[src/rtl/mmio_host_sequencer_pkg.sv]
// mmio_host_sequencer_pkg: MMIO widths, host sequencer state and command types.
package mmio_host_sequencer_pkg;
  localparam int TIA_MMIO_INDEX_WIDTH = 8;
  localparam int TIA_MMIO_DATA_WIDTH  = 32;
  typedef enum logic [1:0] {IDLE, READ_REQ, WRITE_REQ, RESPOND} mmio_host_state_t;
  typedef struct packed {
    logic                            write;
    logic [TIA_MMIO_INDEX_WIDTH-1:0] index;
    logic [TIA_MMIO_DATA_WIDTH-1:0]  data;
  } mmio_command_t;
endpackage

[src/rtl/mmio_if.sv]
// mmio_if: request/acknowledge MMIO link between a host and a device.
interface mmio_if;
  import mmio_host_sequencer_pkg::*;
  logic                            read_req;
  logic [TIA_MMIO_INDEX_WIDTH-1:0] read_index;
  logic                            read_ack;
  logic [TIA_MMIO_DATA_WIDTH-1:0]  read_data;
  logic                            write_req;
  logic [TIA_MMIO_INDEX_WIDTH-1:0] write_index;
  logic [TIA_MMIO_DATA_WIDTH-1:0]  write_data;
  logic                            write_ack;
  modport host (output read_req, read_index, write_req, write_index, write_data,
                input  read_ack, read_data, write_ack);
  modport device (input  read_req, read_index, write_req, write_index, write_data,
                  output read_ack, read_data, write_ack);
endinterface

[src/rtl/mmio_host_sequencer.sv]
// mmio_host_sequencer: single-outstanding MMIO initiator with per-transaction timeout.
module mmio_host_sequencer
  import mmio_host_sequencer_pkg::*;
#(
  parameter int TIMEOUT_CYCLES = 255
) (
  input  logic                            clock,
  input  logic                            reset,
  input  logic                            cmd_valid,
  output logic                            cmd_ready,
  input  logic                            cmd_write,
  input  logic [TIA_MMIO_INDEX_WIDTH-1:0] cmd_index,
  input  logic [TIA_MMIO_DATA_WIDTH-1:0]  cmd_data,
  output logic                            rsp_valid,
  input  logic                            rsp_ready,
  output logic                            rsp_write,
  output logic [TIA_MMIO_DATA_WIDTH-1:0]  rsp_data,
  output logic                            rsp_timeout,
  output logic                            busy,
  mmio_if.host                            device_interface
);
  localparam int CW = TIMEOUT_CYCLES > 0 ? $clog2(TIMEOUT_CYCLES + 1) : 1;
  mmio_host_state_t                r_state;
  mmio_command_t                   r_cmd;
  logic [CW-1:0]                   r_cnt;
  logic                            r_cmd_ready, r_busy, r_read_req, r_write_req;
  logic                            r_rsp_valid, r_rsp_write, r_rsp_timeout;
  logic [TIA_MMIO_DATA_WIDTH-1:0]  r_rsp_data;
  logic                            w_ack, w_timeout;
  logic [CW-1:0]                   w_cnt_next;
  assign w_ack      = (r_state == READ_REQ) ? device_interface.read_ack : device_interface.write_ack;
  assign w_cnt_next = (r_cnt == '1) ? r_cnt : r_cnt + 1'b1;
  assign w_timeout  = (TIMEOUT_CYCLES != 0) && (w_cnt_next == CW'(TIMEOUT_CYCLES));
  always_ff @(posedge clock) begin
    if (!reset) begin
      r_state       <= IDLE;
      r_cmd         <= '0;
      r_cnt         <= '0;
      r_cmd_ready   <= 1'b0;
      r_busy        <= 1'b0;
      r_read_req    <= 1'b0;
      r_write_req   <= 1'b0;
      r_rsp_valid   <= 1'b0;
      r_rsp_write   <= 1'b0;
      r_rsp_timeout <= 1'b0;
      r_rsp_data    <= '0;
    end else begin
      case (r_state)
        IDLE: begin
          r_cmd_ready <= 1'b1;
          if (cmd_valid && r_cmd_ready) begin
            r_cmd       <= '{write: cmd_write, index: cmd_index, data: cmd_data};
            r_cnt       <= '0;
            r_cmd_ready <= 1'b0;
            r_busy      <= 1'b1;
            r_read_req  <= !cmd_write;
            r_write_req <= cmd_write;
            r_state     <= cmd_write ? WRITE_REQ : READ_REQ;
          end
        end
        READ_REQ, WRITE_REQ: begin
          // an ack in the expiry cycle still completes the transaction normally
          if (w_ack || w_timeout) begin
            r_read_req    <= 1'b0;
            r_write_req   <= 1'b0;
            r_rsp_valid   <= 1'b1;
            r_rsp_write   <= r_cmd.write;
            r_rsp_timeout <= !w_ack;
            r_rsp_data    <= (w_ack && !r_cmd.write) ? device_interface.read_data : '0;
            r_state       <= RESPOND;
          end else begin
            r_cnt <= w_cnt_next;
          end
        end
        RESPOND: begin
          if (rsp_ready) begin
            r_rsp_valid <= 1'b0;
            r_busy      <= 1'b0;
            r_cmd_ready <= 1'b1;
            r_state     <= IDLE;
          end
        end
        default: r_state <= IDLE;
      endcase
    end
  end
  assign cmd_ready                    = r_cmd_ready;
  assign busy                         = r_busy;
  assign rsp_valid                    = r_rsp_valid;
  assign rsp_write                    = r_rsp_write;
  assign rsp_data                     = r_rsp_data;
  assign rsp_timeout                  = r_rsp_timeout;
  assign device_interface.read_req    = r_read_req;
  assign device_interface.write_req   = r_write_req;
  assign device_interface.read_index  = r_cmd.index;
  assign device_interface.write_index = r_cmd.index;
  assign device_interface.write_data  = r_cmd.data;
endmodule
[src/flat_wrapper.sv]
// flat-port wrapper written by rule: the top's interface ports become plain ports
module mmio_host_sequencer_flat import mmio_host_sequencer_pkg::*;
#(
  parameter int TIMEOUT_CYCLES = 255
)
  (clock, reset, cmd_valid, cmd_ready, cmd_write, cmd_index, cmd_data, rsp_valid, rsp_ready, rsp_write, rsp_data, rsp_timeout, busy, device_interface_read_req, device_interface_read_index, device_interface_write_req, device_interface_write_index, device_interface_write_data, device_interface_read_ack, device_interface_read_data, device_interface_write_ack);
  mmio_if device_interface_i ();
  input  logic clock;
  input  logic reset;
  input  logic cmd_valid;
  output logic cmd_ready;
  input  logic cmd_write;
  input  logic [TIA_MMIO_INDEX_WIDTH-1:0] cmd_index;
  input  logic [TIA_MMIO_DATA_WIDTH-1:0] cmd_data;
  output logic rsp_valid;
  input  logic rsp_ready;
  output logic rsp_write;
  output logic [TIA_MMIO_DATA_WIDTH-1:0] rsp_data;
  output logic rsp_timeout;
  output logic busy;
  output wire logic [$bits(device_interface_i.read_req)-1:0] device_interface_read_req;
  output wire logic [$bits(device_interface_i.read_index)-1:0] device_interface_read_index;
  output wire logic [$bits(device_interface_i.write_req)-1:0] device_interface_write_req;
  output wire logic [$bits(device_interface_i.write_index)-1:0] device_interface_write_index;
  output wire logic [$bits(device_interface_i.write_data)-1:0] device_interface_write_data;
  input wire logic [$bits(device_interface_i.read_ack)-1:0] device_interface_read_ack;
  input wire logic [$bits(device_interface_i.read_data)-1:0] device_interface_read_data;
  input wire logic [$bits(device_interface_i.write_ack)-1:0] device_interface_write_ack;
  assign device_interface_read_req = device_interface_i.read_req;
  assign device_interface_read_index = device_interface_i.read_index;
  assign device_interface_write_req = device_interface_i.write_req;
  assign device_interface_write_index = device_interface_i.write_index;
  assign device_interface_write_data = device_interface_i.write_data;
  assign device_interface_i.read_ack = device_interface_read_ack;
  assign device_interface_i.read_data = device_interface_read_data;
  assign device_interface_i.write_ack = device_interface_write_ack;
  mmio_host_sequencer #(.TIMEOUT_CYCLES(TIMEOUT_CYCLES)) u_core (.clock(clock), .reset(reset), .cmd_valid(cmd_valid), .cmd_ready(cmd_ready), .cmd_write(cmd_write), .cmd_index(cmd_index), .cmd_data(cmd_data), .rsp_valid(rsp_valid), .rsp_ready(rsp_ready), .rsp_write(rsp_write), .rsp_data(rsp_data), .rsp_timeout(rsp_timeout), .busy(busy), .device_interface(device_interface_i));
endmodule
[config.mk]
export PLATFORM = ihp-sg13g2
export DESIGN_NAME = mmio_host_sequencer_flat
export DESIGN_NICKNAME = d
export VERILOG_FILES = /design/src/rtl/mmio_host_sequencer_pkg.sv /design/src/rtl/mmio_if.sv /design/src/rtl/mmio_host_sequencer.sv /design/src/flat_wrapper.sv
export SDC_FILE = /design/constraint.sdc
export NUM_CORES = 1
export LEC_CHECK = 0
export BUFFER_PORTS_ARGS = -buffer_cell sg13g2_buf_2
export CELL_PAD_IN_SITES_DETAIL_PLACEMENT = 1
export CELL_PAD_IN_SITES_GLOBAL_PLACEMENT = 1
export CORE_ASPECT_RATIO = 2
export CORE_MARGIN = 25
export CORE_UTILIZATION = 39
export DETAILED_ROUTE_END_ITERATION = 8
export PLACE_DENSITY = 0.91
export SYNTH_ARGS = -nofsm -noshare
export SYNTH_HDL_FRONTEND = slang
export SYNTH_SLANG_ARGS = --single-unit
[constraint.sdc]
create_clock -name clock -period 1.6 [get_ports clock]
set_input_delay 0.4 -clock clock [delete_from_list [all_inputs] [get_ports clock]]
set_output_delay 0.4 -clock clock [all_outputs]
set_load 0.005 [all_outputs]
== Word-level counts from Yosys, hierarchy flattened ==
Cells that the tools add are included.
W data, S select, Z words.
Word-level totals
  bits in registers: 90
  bits in latches: 0
  RAM bits: 0
  bits in read-only memories: 0
  input bits: 79
  output and inout port bits: 87
  word-level logic and storage cells: 66
  memories: 0
Cells by class
  $add $sub $neg: 1
  multipliers: 0
  divide/modulo/power cells: 0
  magnitude comparators: 0
  eq/ne operators: 9
  shift-type cells: 0
  multiplexer cells: 24
  bitwise gates (word level): 0
  reduce and logical (&&, ||, !) cells: 19
Operators with widths (count)
  $mux W32: 1
  $mux W8: 3
  $eq A8 B8 Y1 const B: 2
  $pmux W8 S2: 1
  $reduce_and A3 Y1: 5
  $pmux W1 S2: 5
  $mux W1: 9
  $add A8 B1 Y8 const B: 1
  $mux W2: 4
  $pmux W2 S3: 1
  $reduce_and A2 Y1: 3
  $reduce_bool A2 Y1: 3
  $eq A2 B2 Y1 const B: 2
  $ne A2 B1 Y1 const B: 2
  $ne A2 B2 Y1 const B: 2
  $logic_not A1 Y1: 3
  $eq A2 B1 Y1 const B: 1
  $logic_and A1 B1 Y1: 2
  $logic_not A2 Y1: 1
  $reduce_or A2 Y1: 1
  $logic_or A1 B1 Y1: 1

== Depth between registers and ports, before layout ==
Gate-level depths: netlist of run 1.
  word-level depth: 6
  depth in mapped cells: 8
  mapped depth without buffers: 5

== Worst setup path before layout of run 1 ==
OpenSTA, ideal clock, no wires.
  path type: input to register
  start point: input port reset
  end point: register u_core.r_rsp_data[23] (netlist: u_core.rsp_data[23])
  library setup time: 127 ps
  data arrival time: 1077 ps
  data required time: 1473 ps
  slack: 395 ps
  stages: 6
  path buffers: 2
  cells stage by stage: buf_1 -> inv_1 -> nor3_2 -> buf_8 -> nand3_1 -> o21ai_1
RTL lines
  start, declared: RTL line flat_wrapper.sv:9  | input logic reset;
  end signal, assigned: RTL line mmio_host_sequencer.sv:69  | r_rsp_data <= (w_ack && !r_cmd.write) ? device_interface.read_data : '0;
  end, declared: RTL line mmio_host_sequencer.sv:28  | logic [TIA_MMIO_DATA_WIDTH-1:0] r_rsp_data;

== Worst setup path in the final report of run 1 ==
  start point: register u_core.r_state[1]
  end point: register u_core.r_rsp_data[26] (netlist: u_core.rsp_data[26])
On the way
  longest elaborated chain between the ends: 4
  elaborated cells on any way between the ends: 8
  classes of those cells: 2 x eq/ne; 2 x mux; 4 x reduce/logical
Ends and longest elaborated chain
  start, declared: RTL line mmio_host_sequencer.sv:23  | mmio_host_state_t r_state;
  start signal, assigned: RTL line mmio_host_sequencer.sv:58  | r_state <= cmd_write ? WRITE_REQ : READ_REQ;
  $eq A2 B1 Y1: RTL line mmio_host_sequencer.sv:31, mmio_host_sequencer.sv:48
  $mux W1: RTL line mmio_host_sequencer.sv:31  | assign w_ack = (r_state == READ_REQ) ? device_interface.read_ack : device_interface.write_ack;
  $logic_and A1 B1 Y1 / $logic_or A1 B1 Y1 (equally long branches): RTL line mmio_host_sequencer.sv:69, mmio_host_sequencer.sv:63
  $mux W32 / $reduce_and A2 Y1 (equally long branches)
Several ways; a longest one is shown, not always the timed one.
A chain may end at the register's enable or synchronous reset.

==> flow_summary.toml, run 1 <==
[placement]
portBuffers = 165
gp_congestion = 0.5732
place_hpwl_um = 17440
placed_cells = 716
dpl_worst_slack_ps = 125.0

[yosys]
synth_cells = 493
synth_top_area_share_pct = 55.72
avgSynthCellArea_um2 = 16.05
ys_seq_elements = 90
syn_area_mm2 = 0.007913
synth_cell_types = 31
yosysSeqAreaShare_pct = 55.72
synthFlopType = "dfrbpq_1"
ys_warn_count = 1
synthTopCellsByArea = "dfrbpq_1, nand2_1, buf_1"
synth_top_cell_by_area = "dfrbpq_1"

[cts]
cts_tree = "built"
cts_max_level = 4
cts_buffers = 17
cts_root_buf = "buf_8"
clock_sinks = 90
clkTransAtPathRegs_ps = 30
ctsHoldBuffers = 0
clockBufferDepth = 2
insertion_delay_ps = 300

[power_and_ir_drop]
power_leakage_nw = 551.9
switching_share_pct = 18.09
power_frac_comb_pct = 9.2
intPower_mw = 4.951
pwr-share-clk_pct = 36.8
p_seq_share_pct = 54.1
vdd_drop_max_uv = 6585
pwr_density_cell_mw_per_mm2 = 576.1
switching_power_mw = 1.094

[detailed_routing]
metal4_length_um = 505
metal2_length_um = 11270
firstDrtPassIters = 4
viasPerCell = 5.374
ant_nets = 0
drc = 0
wirelength_um = 21250
wl_per_cell_um = 28.68
vias = 3982
drt_iter0_drc = 212
metal3_length_um = 9484

[sta]
slew_viol_final = 0
fin_skew_ps = 3.698
setup_viol = 0
hold_viol = 0
min_period_ps = 1406
period_share_pct = 87.89
max_slew_margin_pct = 88.65
clock.fmax_ghz = 0.7111
grt_setup_unrepaired = "no"
setup_tns_ps = 0
drv_fanout = 1
holdWs_ps = 265.5
fin_ws_ps = 193.7
tightest_slew_ps = 284.6

[die]
row_count = 52
die_w_um = 150.7
start_util_pct = 40.32
coreArea_mm2 = 0.01962
die_area_mm2 = 0.03790
tap_cells = 0
io-pin-count = 166
fp.dieH_um = 251.4

[grt]
grt_max_degree = 17
antenna_found_initial = 0
grt_pass1_wl_um = 31690
grt.metal2_usage_pct = 20.18
gr-usage-all-layers_pct = 7.786
grt_pass1_vias = 4220
grt-ovfl-total = 0
busiest_layer = "Metal2"
metal3_usage_pct = 11.75
metal4_usage_pct = 0.1090

[critical_path]
r2r-start = "u_core.r_state[1]"
cp_num_buf_inv = 2
critPathMaxFanout = 8
critPathKind = "flip-flop to flip-flop"
crit_required_ps = 1750
worstPathCellList = "nor2b_2, mux2_2, nor3_2, buf_2, buf_1, nand3_1, o21ai_1"
path_delay_family = "simple AND/OR/NAND/NOR gates"
crit_arrival_ps = 1550
startpoint = "u_core.r_state[1]"
max_stage_delay_ps = 250
crit_path_end_kind = "flip-flop"
crit_slowest_cell = "dfrbpq_1"
cp-start-kind = "flip-flop"

[final_layout]
fillerInstances = 1380
nNetsFinal = 816
syn2layout_area_growth_pct = 32.61
stdcell_count = 741
drive_above_1_share_pct = 26.86
diodes = 0

[worst_hold_path]
holdCritPathClass = "input pin to flip-flop"
min_from = "device_interface_read_data[0]"

[run_status]
status = "finished with violations"
violations = "fanout limit"

[job]
drv_cap = 0
[cell families after synthesis]
family	after synthesis	synth area share (%)
buf+inv	91	10.36
other cells	1	0.09172
mux	2	0.5045
compound gates	97	11.35
flops	90	55.72
simple gates	208	21.23
xor+xnor	4	0.7338
[placed cells by master (no fill, tap or decap)]
master and instances:
and2_1 1, buf_16 16, o21ai_1 41, nand2b_1 5, and3_1 2, a21oi_2 1, nor3_1 3, buf_8 2
inv_1 17, tiehi 90, nor3_2 2, nand3_1 46, a21oi_1 51, buf_2 173, dfrbpq_1 90, nor2_1 14
mux2_2 2, xnor2_1 3, xor2_1 1, nor4_1 2, nand3b_1 1, a22oi_1 2, nand4_1 3, buf_1 40
nor2b_2 1, a21o_1 1, or2_1 3, a221oi_1 1, nand2_1 124, or4_1 1, buf_4 2
[path summary, 6_finish.rpt]
check | to | slack (ps) | cells past startpoint
worst min-delay path | u_core.rsp_data[0] | 270 | 3
worst max-delay path | u_core.rsp_data[26] | 190 | 7
worst max register to register | u_core.rsp_data[26] | 190 | 7
worst min register to register | u_core.rsp_data[19] | 290 | 2
[per-layer routing]
layer	part of all wire, %	up-vias
Metal2	53	1849
Metal1	-	2057
Metal4	2.4	0
Metal5	0	-
Metal3	45	76
[cells in the mapped netlist (3+ instances only)]
| library cell | instances |
|---|---|
| nand3_1 | 46 |
| xnor2_1 | 3 |
| or2_1 | 3 |
| dfrbpq_1 | 90 |
| o21ai_1 | 41 |
| nor3_1 | 3 |
| a21oi_1 | 51 |
| nand2b_1 | 5 |
| nor2_1 | 14 |
| inv_1 | 11 |
| buf_1 | 68 |
| nand2_1 | 124 |
| buf_8 | 8 |
| nand4_1 | 3 |
[stage by stage]
stage	util, %	total power, mW	area (µm²)
final	53.47	6.045	10490
after global routing	53.47	6.256	10490
after CTS	53.36	6.097	10470
after detailed placement	49.37	3.846	9689
after global placement	49.37	3.815	9689
after floorplan	-	3.624	8559
[power groups by stage]
stage | Sequential (mW) | Combinational [mW] | Clock (mW)
after floorplan | 3.28 | 0.343 | 0
after global placement | 3.29 | 0.525 | 0
after detailed placement | 3.30 | 0.550 | 0
after CTS | 3.27 | 0.555 | 2.27
after global routing | 3.28 | 0.621 | 2.36
final | 3.27 | 0.554 | 2.22
[final cells by class]
class,count,area (µm²),share of cell area [%]
inverter,11,59.88,0.5706
tie,90,653.2,6.225
sequential,90,4409,42.02
multi-input combinational,311,2676,25.51
clock buffer,17,749.3,7.142
timing repair buffer,216,1912,18.23
clock inverter,6,32.66,0.3113
[flip-flops by register name, indices dropped and copies added, names as in the netlist]
signal	flops
u_core.r_cnt	8
u_core.device_interface.read_req	1
u_core.busy	1
u_core.r_cmd	1
u_core.device_interface.write_data	32
u_core.rsp_valid	1
u_core.device_interface.read_index	8
u_core.cmd_ready	1
u_core.rsp_timeout	1
u_core.r_state	2
u_core.rsp_data	32
u_core.rsp_write	1
u_core.device_interface.write_req	1
[worst register-to-register path, delay by kind of cell (launching register included)]
family,cells,stage delay [ps]
compound gates,1,90
buf+inv,2,330
simple gates,3,350
flops,1,250
mux,1,240
[what timing repair did]
item / 4_1_cts / 5_1_grt
setup endpoints to repair: 0 / 5
resized for setup: 0 / 0
setup buffers: 0 / 2
Power figures use the tool's default switching activity.
==> run 2: changes to the inputs <==
--- a/config.mk
+++ b/config.mk
@@ -5,7 +5,7 @@
 export SDC_FILE = /design/constraint.sdc
 export NUM_CORES = 1
 export LEC_CHECK = 0
-export BUFFER_PORTS_ARGS = -buffer_cell sg13g2_buf_2
+export BUFFER_PORTS_ARGS = -buffer_cell sg13g2_buf_1
 export CELL_PAD_IN_SITES_DETAIL_PLACEMENT = 1
 export CELL_PAD_IN_SITES_GLOBAL_PLACEMENT = 1
 export CORE_ASPECT_RATIO = 2
==> run 2 against run 1 <==
The flow still finishes with violations (fanout limit). Global-route usage down 0.36 points. First-iteration DRC count up 17%. Sequential cell count unchanged. Highest routed layer is now Metal5. Sequential share of layout area up 1.1 points.
==> flow_summary.toml, run 2 (same netlist as run 1, synthesis figures left out) <==
[critical_path]
r2r_slack_ps = 170
path_common_cell = "buf_1"
r2r_end = "u_core.rsp_data[0]"
critPathKind = "flip-flop to flip-flop"
crit_arrival_ps = 1600
max_stage_delay_ps = 220
r2r-start = "u_core.r_cnt[5]"
cp_num_buf_inv = 2
cp.depth = 6
cp-start-kind = "flip-flop"
r2r_cells = 6
critPathMaxFanout = 8
crit_path_end_kind = "flip-flop"
path_delay_family = "simple AND/OR/NAND/NOR gates"
worstPathCellList = "nand3_1, or2_1, a21oi_2, buf_1, buf_1, o21ai_1"
crit_required_ps = 1770
crit_slowest_cell = "dfrbpq_1"

[grt]
grt_pass1_vias = 4159
grt_pass1_wl_um = 30480
grt-ovfl-total = 0
gr-usage-all-layers_pct = 7.422
antenna_found_initial = 0
grt_max_degree = 17

[cts]
clock_sinks = 90
post-cts-setup-buffers = 0
clkTransAtPathRegs_ps = 30
cts_tree = "built"
clockBufferDepth = 2
cts_root_buf = "buf_8"
cts_buffers = 17
ctsHoldBuffers = 0
insertion_delay_ps = 290
post_cts_resized = 0
cts_max_level = 4

[detailed_routing]
drt_iter0_drc = 248
ant_nets = 0
firstDrtPassIters = 4
viasPerCell = 5.319
wl_per_cell_um = 27.74
wirelength_um = 20500
top_layer = "Metal5"
metal3_length_um = 9288
vias = 3931
metal4_length_um = 285
metal2_length_um = 10910
drc = 0

[die]
io-pin-count = 166
row_count = 52
coreArea_mm2 = 0.01962
die_w_um = 150.7
die_area_mm2 = 0.03790
tap_cells = 0
start_util_pct = 40.32
fp.dieH_um = 251.4

[final_layout]
seqCellArea_mm2 = 0.004409
final_common_cell = "buf_1"
stdcell_count = 739
most-common-layout-cells = "buf_1, nand2_1, dfrbpq_1, tiehi, a21oi_1"
drive_above_1_share_pct = 4.736
syn2layout_area_growth_pct = 29.08
nNetsFinal = 814
diodes = 0
multi_input_area_mm2 = 0.002676
fillerInstances = 1411
design_area_mm2 = 0.01021

[placement]
placed_cells = 716
portBuffers = 165
gp_congestion = 0.5762
place_hpwl_um = 17100
placed_cell_area_mm2 = 0.009431

[power_and_ir_drop]
pwr_density_cell_mw_per_mm2 = 587.7
fin_total_pwr_mw = 6.003
vdd_drop_max_uv = 8114
power_leakage_nw = 556.0

[sta]
tightest_slew_ps = 314.8
max_slew_margin_pct = 87.44
grt_setup_unrepaired = "no"
holdWs_ps = 269.6
period_share_pct = 89.19
clock.fmax_ghz = 0.7008
hold_viol = 0
min_period_ps = 1427
slew_viol_final = 0
setup_viol = 0
fin_skew_ps = 2.830
drv_fanout = 1
setup_tns_ps = 0

[run_status]
status = "finished with violations"
violations = "fanout limit"

[worst_hold_path]
whs_endpoint = "u_core.rsp_data[11]"
min_from = "device_interface_read_data[11]"
min_path_cells = 3
holdCritPathClass = "input pin to flip-flop"

[job]
drv_cap = 0
## run 2: worst max-delay path by stage
| stage | endpoint | slack (ps) | startpoint |
|---|---|---|---|
| floorplan | u_core.rsp_data[23] | 400 | reset |
| CTS | u_core.rsp_data[8] | 180 | u_core.r_cnt[3] |
| detailed placement | u_core.rsp_data[8] | 120 | device_interface_read_ack |
| global route | u_core.rsp_data[25] | 60 | u_core.r_cnt[3] |
| finish | u_core.rsp_data[0] | 170 | u_core.r_cnt[5] |
| global placement | u_core.rsp_data[24] | 190 | device_interface_read_ack |
## run 2: cell type report
cell class              instances  area share (%)
tie cells                      90           6.395
clock buffers                  17           7.337
repair buffers                214           15.99
inverters                      11          0.5862
flip-flops and latches         90           43.17
multi-input cells             311           26.20
clock inverters                 6          0.3198
## run 2: through the flow
step / util, % / setup slack (ps)
6_report: 52.04 / 173.0
5_1_grt: 52.04 / 63.94
3_5_place_dp: 48.06 / 120.6
3_3_place_gp: 48.06 / 187.8
4_1_cts: 52.04 / 183.2
2_1_floorplan: - / 395.5
## run 2: per-layer routing
metal,GRT usage (%),up-vias
Metal1,-,2056
Metal2,19.18,1811
Metal3,11.27,62
Metal4,0.08480,2
Metal5,0,-
## run 2: worst min-delay path: cells and delay by family
family,cells,cell delay [ps]
AO/OA/AOI/OAI,1,40
AND/OR/NAND/NOR,1,40
buffers and inverters,1,50
## run 2: power by group
part	internal (mW)	switching, mW
registers	3.22	0.0511
clock network	1.51	0.711
logic	0.193	0.324
==> run 3: changes to the inputs <==
==> constraint.sdc (replaced) <==
create_clock -name clock -period 1.53 [get_ports clock]
set_input_delay 0.3825 -clock clock [delete_from_list [all_inputs] [get_ports clock]]
set_output_delay 0.3825 -clock clock [all_outputs]
set_load 0.005 [all_outputs]
==> run 3 against run 2 <==
The flow still finishes with violations (fanout limit). Critical path depth increased by 1. Clock power increased by 5%. Routed wire length increased by 6.4%. Hold slack got worse by 17 ps. First-iteration DRC count increased by 7.7%. Global-route usage increased by 0.49 points. Register-to-register slack got worse by 70 ps. Sequential power increased by 5%. Via count increased by 2.5%. Utilization increased by 0.055 points. Total power increased by 4.7%. Count of clock-buffer cells in the layout unchanged. Critical path type unchanged. Largest power group unchanged.
==> flow_summary.toml, run 3 (same netlist as run 1, synthesis figures left out) <==
[cts]
cts_root_buf = "buf_8"
clockBufferDepth = 2
clock_sinks = 90
insertion_delay_ps = 290
clkTransAtPathRegs_ps = 30
cts_max_level = 4
ctsHoldBuffers = 0
cts_tree = "built"
cts_buffers = 17

[final_layout]
nNetsFinal = 822
diodes = 0
design_area_mm2 = 0.01022
final_common_cell = "buf_1"
syn2layout_area_growth_pct = 29.21
most-common-layout-cells = "buf_1, nand2_1, dfrbpq_1, tiehi, a21oi_1"
drive_above_1_share_pct = 4.016

[detailed_routing]
drt_iter0_drc = 267
metal2_length_um = 11850
vias = 4029
firstDrtPassIters = 4
ant_nets = 0
metal3_length_um = 9498
viasPerCell = 5.394
drc = 0
metal4_length_um = 447
wirelength_um = 21810
wl_per_cell_um = 29.20

[sta]
tightest_slew_ps = 298.9
setup_tns_ps = 0
min_period_ps = 1422
fin_ws_ps = 107.8
hold_viol = 0
slew_viol_final = 0
period_share_pct = 92.96
fin_skew_ps = 3.340
grt_setup_unrepaired = "yes"
drv_fanout = 1
max_slew_margin_pct = 88.08
clock.fmax_ghz = 0.7031
holdWs_ps = 252.8
setup_viol = 0

[grt]
grt_pass1_vias = 4235
gr-usage-all-layers_pct = 7.914
grt-ovfl-total = 0
grt_max_degree = 17
antenna_found_initial = 0
grt_pass1_wl_um = 32150

[run_status]
violations = "fanout limit"
status = "finished with violations"

[die]
start_util_pct = 40.32
die_w_um = 150.7
die_area_mm2 = 0.03790
fp.dieH_um = 251.4
row_count = 52
io-pin-count = 166
coreArea_mm2 = 0.01962
tap_cells = 0

[critical_path]
r2r_slack_ps = 110
crit_arrival_ps = 1580
cp_num_buf_inv = 3
r2r-start = "u_core.r_state[0]"
worstPathCellList = "buf_1, xnor2_1, a21oi_2, buf_2, buf_1, nand3_1, o21ai_1"
critPathMaxFanout = 8
max_stage_delay_ps = 240
crit_slowest_cell = "xnor2_1"
path_delay_family = "buffers and inverters"
r2r_cells = 7
path_common_cell = "buf_1"
cp-start-kind = "flip-flop"
critPathKind = "flip-flop to flip-flop"
crit_path_end_kind = "flip-flop"
crit_required_ps = 1690
r2r_end = "u_core.rsp_data[0]"

[power_and_ir_drop]
power_leakage_nw = 552.6
switching_power_mw = 1.148
pwr_density_cell_mw_per_mm2 = 614.5
pwr-share-clk_pct = 37.0
p_seq_share_pct = 54.4
power_frac_comb_pct = 8.6
vdd_drop_max_uv = 7551
switching_share_pct = 18.28
fin_total_pwr_mw = 6.282
intPower_mw = 5.134

[placement]
dpl_worst_slack_ps = 13.76
place_hpwl_um = 17530
placed_cell_area_mm2 = 0.009419
portBuffers = 165
gp_congestion = 0.5804

[worst_hold_path]
whs_endpoint = "u_core.rsp_data[5]"
min_path_cells = 3
holdCritPathClass = "input pin to flip-flop"
min_from = "device_interface_read_data[5]"

[job]
drv_cap = 0
==> run 3: cell types whose count changed in the layout (fill, tap and decap cells not counted), sizes merged <==
cell / previous run / this run
buf: 231 / 239
==> run 3: cell type report <==
class	instances	area [µm²]
multi-input combinational	311	2676
timing repair buffer	222	1644
clock buffer	17	749.3
inverter	11	59.88
clock inverter	6	32.66
fill	1402	9400
tie	90	653.2
sequential	90	4409
==> run 3: layer usage <==
layer / global-route usage, % / share of wire, %
Metal5: 0 / 0.064
Metal4: 0.1454 / 2.0
Metal3: 11.72 / 44
Metal2: 20.76 / 54
==> run 3: power by group through the flow <==
stage          logic (mW)  registers (mW)  clock network [mW]
2_1_floorplan       0.359            3.43                   0
3_3_place_gp        0.504            3.44                   0
3_5_place_dp        0.528            3.45                   0
4_1_cts             0.539            3.42                2.36
5_1_grt             0.609            3.43                2.45
6_report            0.543            3.42                2.32
==> run 3: what timing repair did <==
item	4_1_cts	5_1_grt
gates resized for setup	0	1
endpoints found under the setup margin	0	6
setup buffers	0	3
==> run 3: worst max path at each step <==
stage	slack, ps	endpoint	startpoint	cells past startpoint
3_5_place_dp	10	u_core.device_interface.write_data[15]	cmd_valid	8
6_report	110	u_core.rsp_data[0]	u_core.r_state[0]	7
2_1_floorplan	330	u_core.rsp_data[23]	u_core.r_state[0]	7
4_1_cts	60	u_core.rsp_data[0]	u_core.r_cnt[3]	7
3_3_place_gp	130	u_core.device_interface.write_data[13]	cmd_valid	8
5_1_grt	-5	u_core.rsp_data[0]	u_core.r_state[0]	7
==> run 3: through the flow <==
stage | cells | utilization (%)
after floorplan | 582 | -
after global placement | 721 | 47.99
after detailed placement | 721 | 47.99
after CTS | 744 | 51.98
after global routing | 747 | 52.10
final | 747 | 52.10
==> run 3: worst reg2reg max path, stage delays in order, from the launching register on <==
cell      delay (ps)
dfrbpq_1         180
buf_1            180
xnor2_1          240
a21oi_2          140
buf_2            150
buf_1            180
nand3_1          150
o21ai_1           70
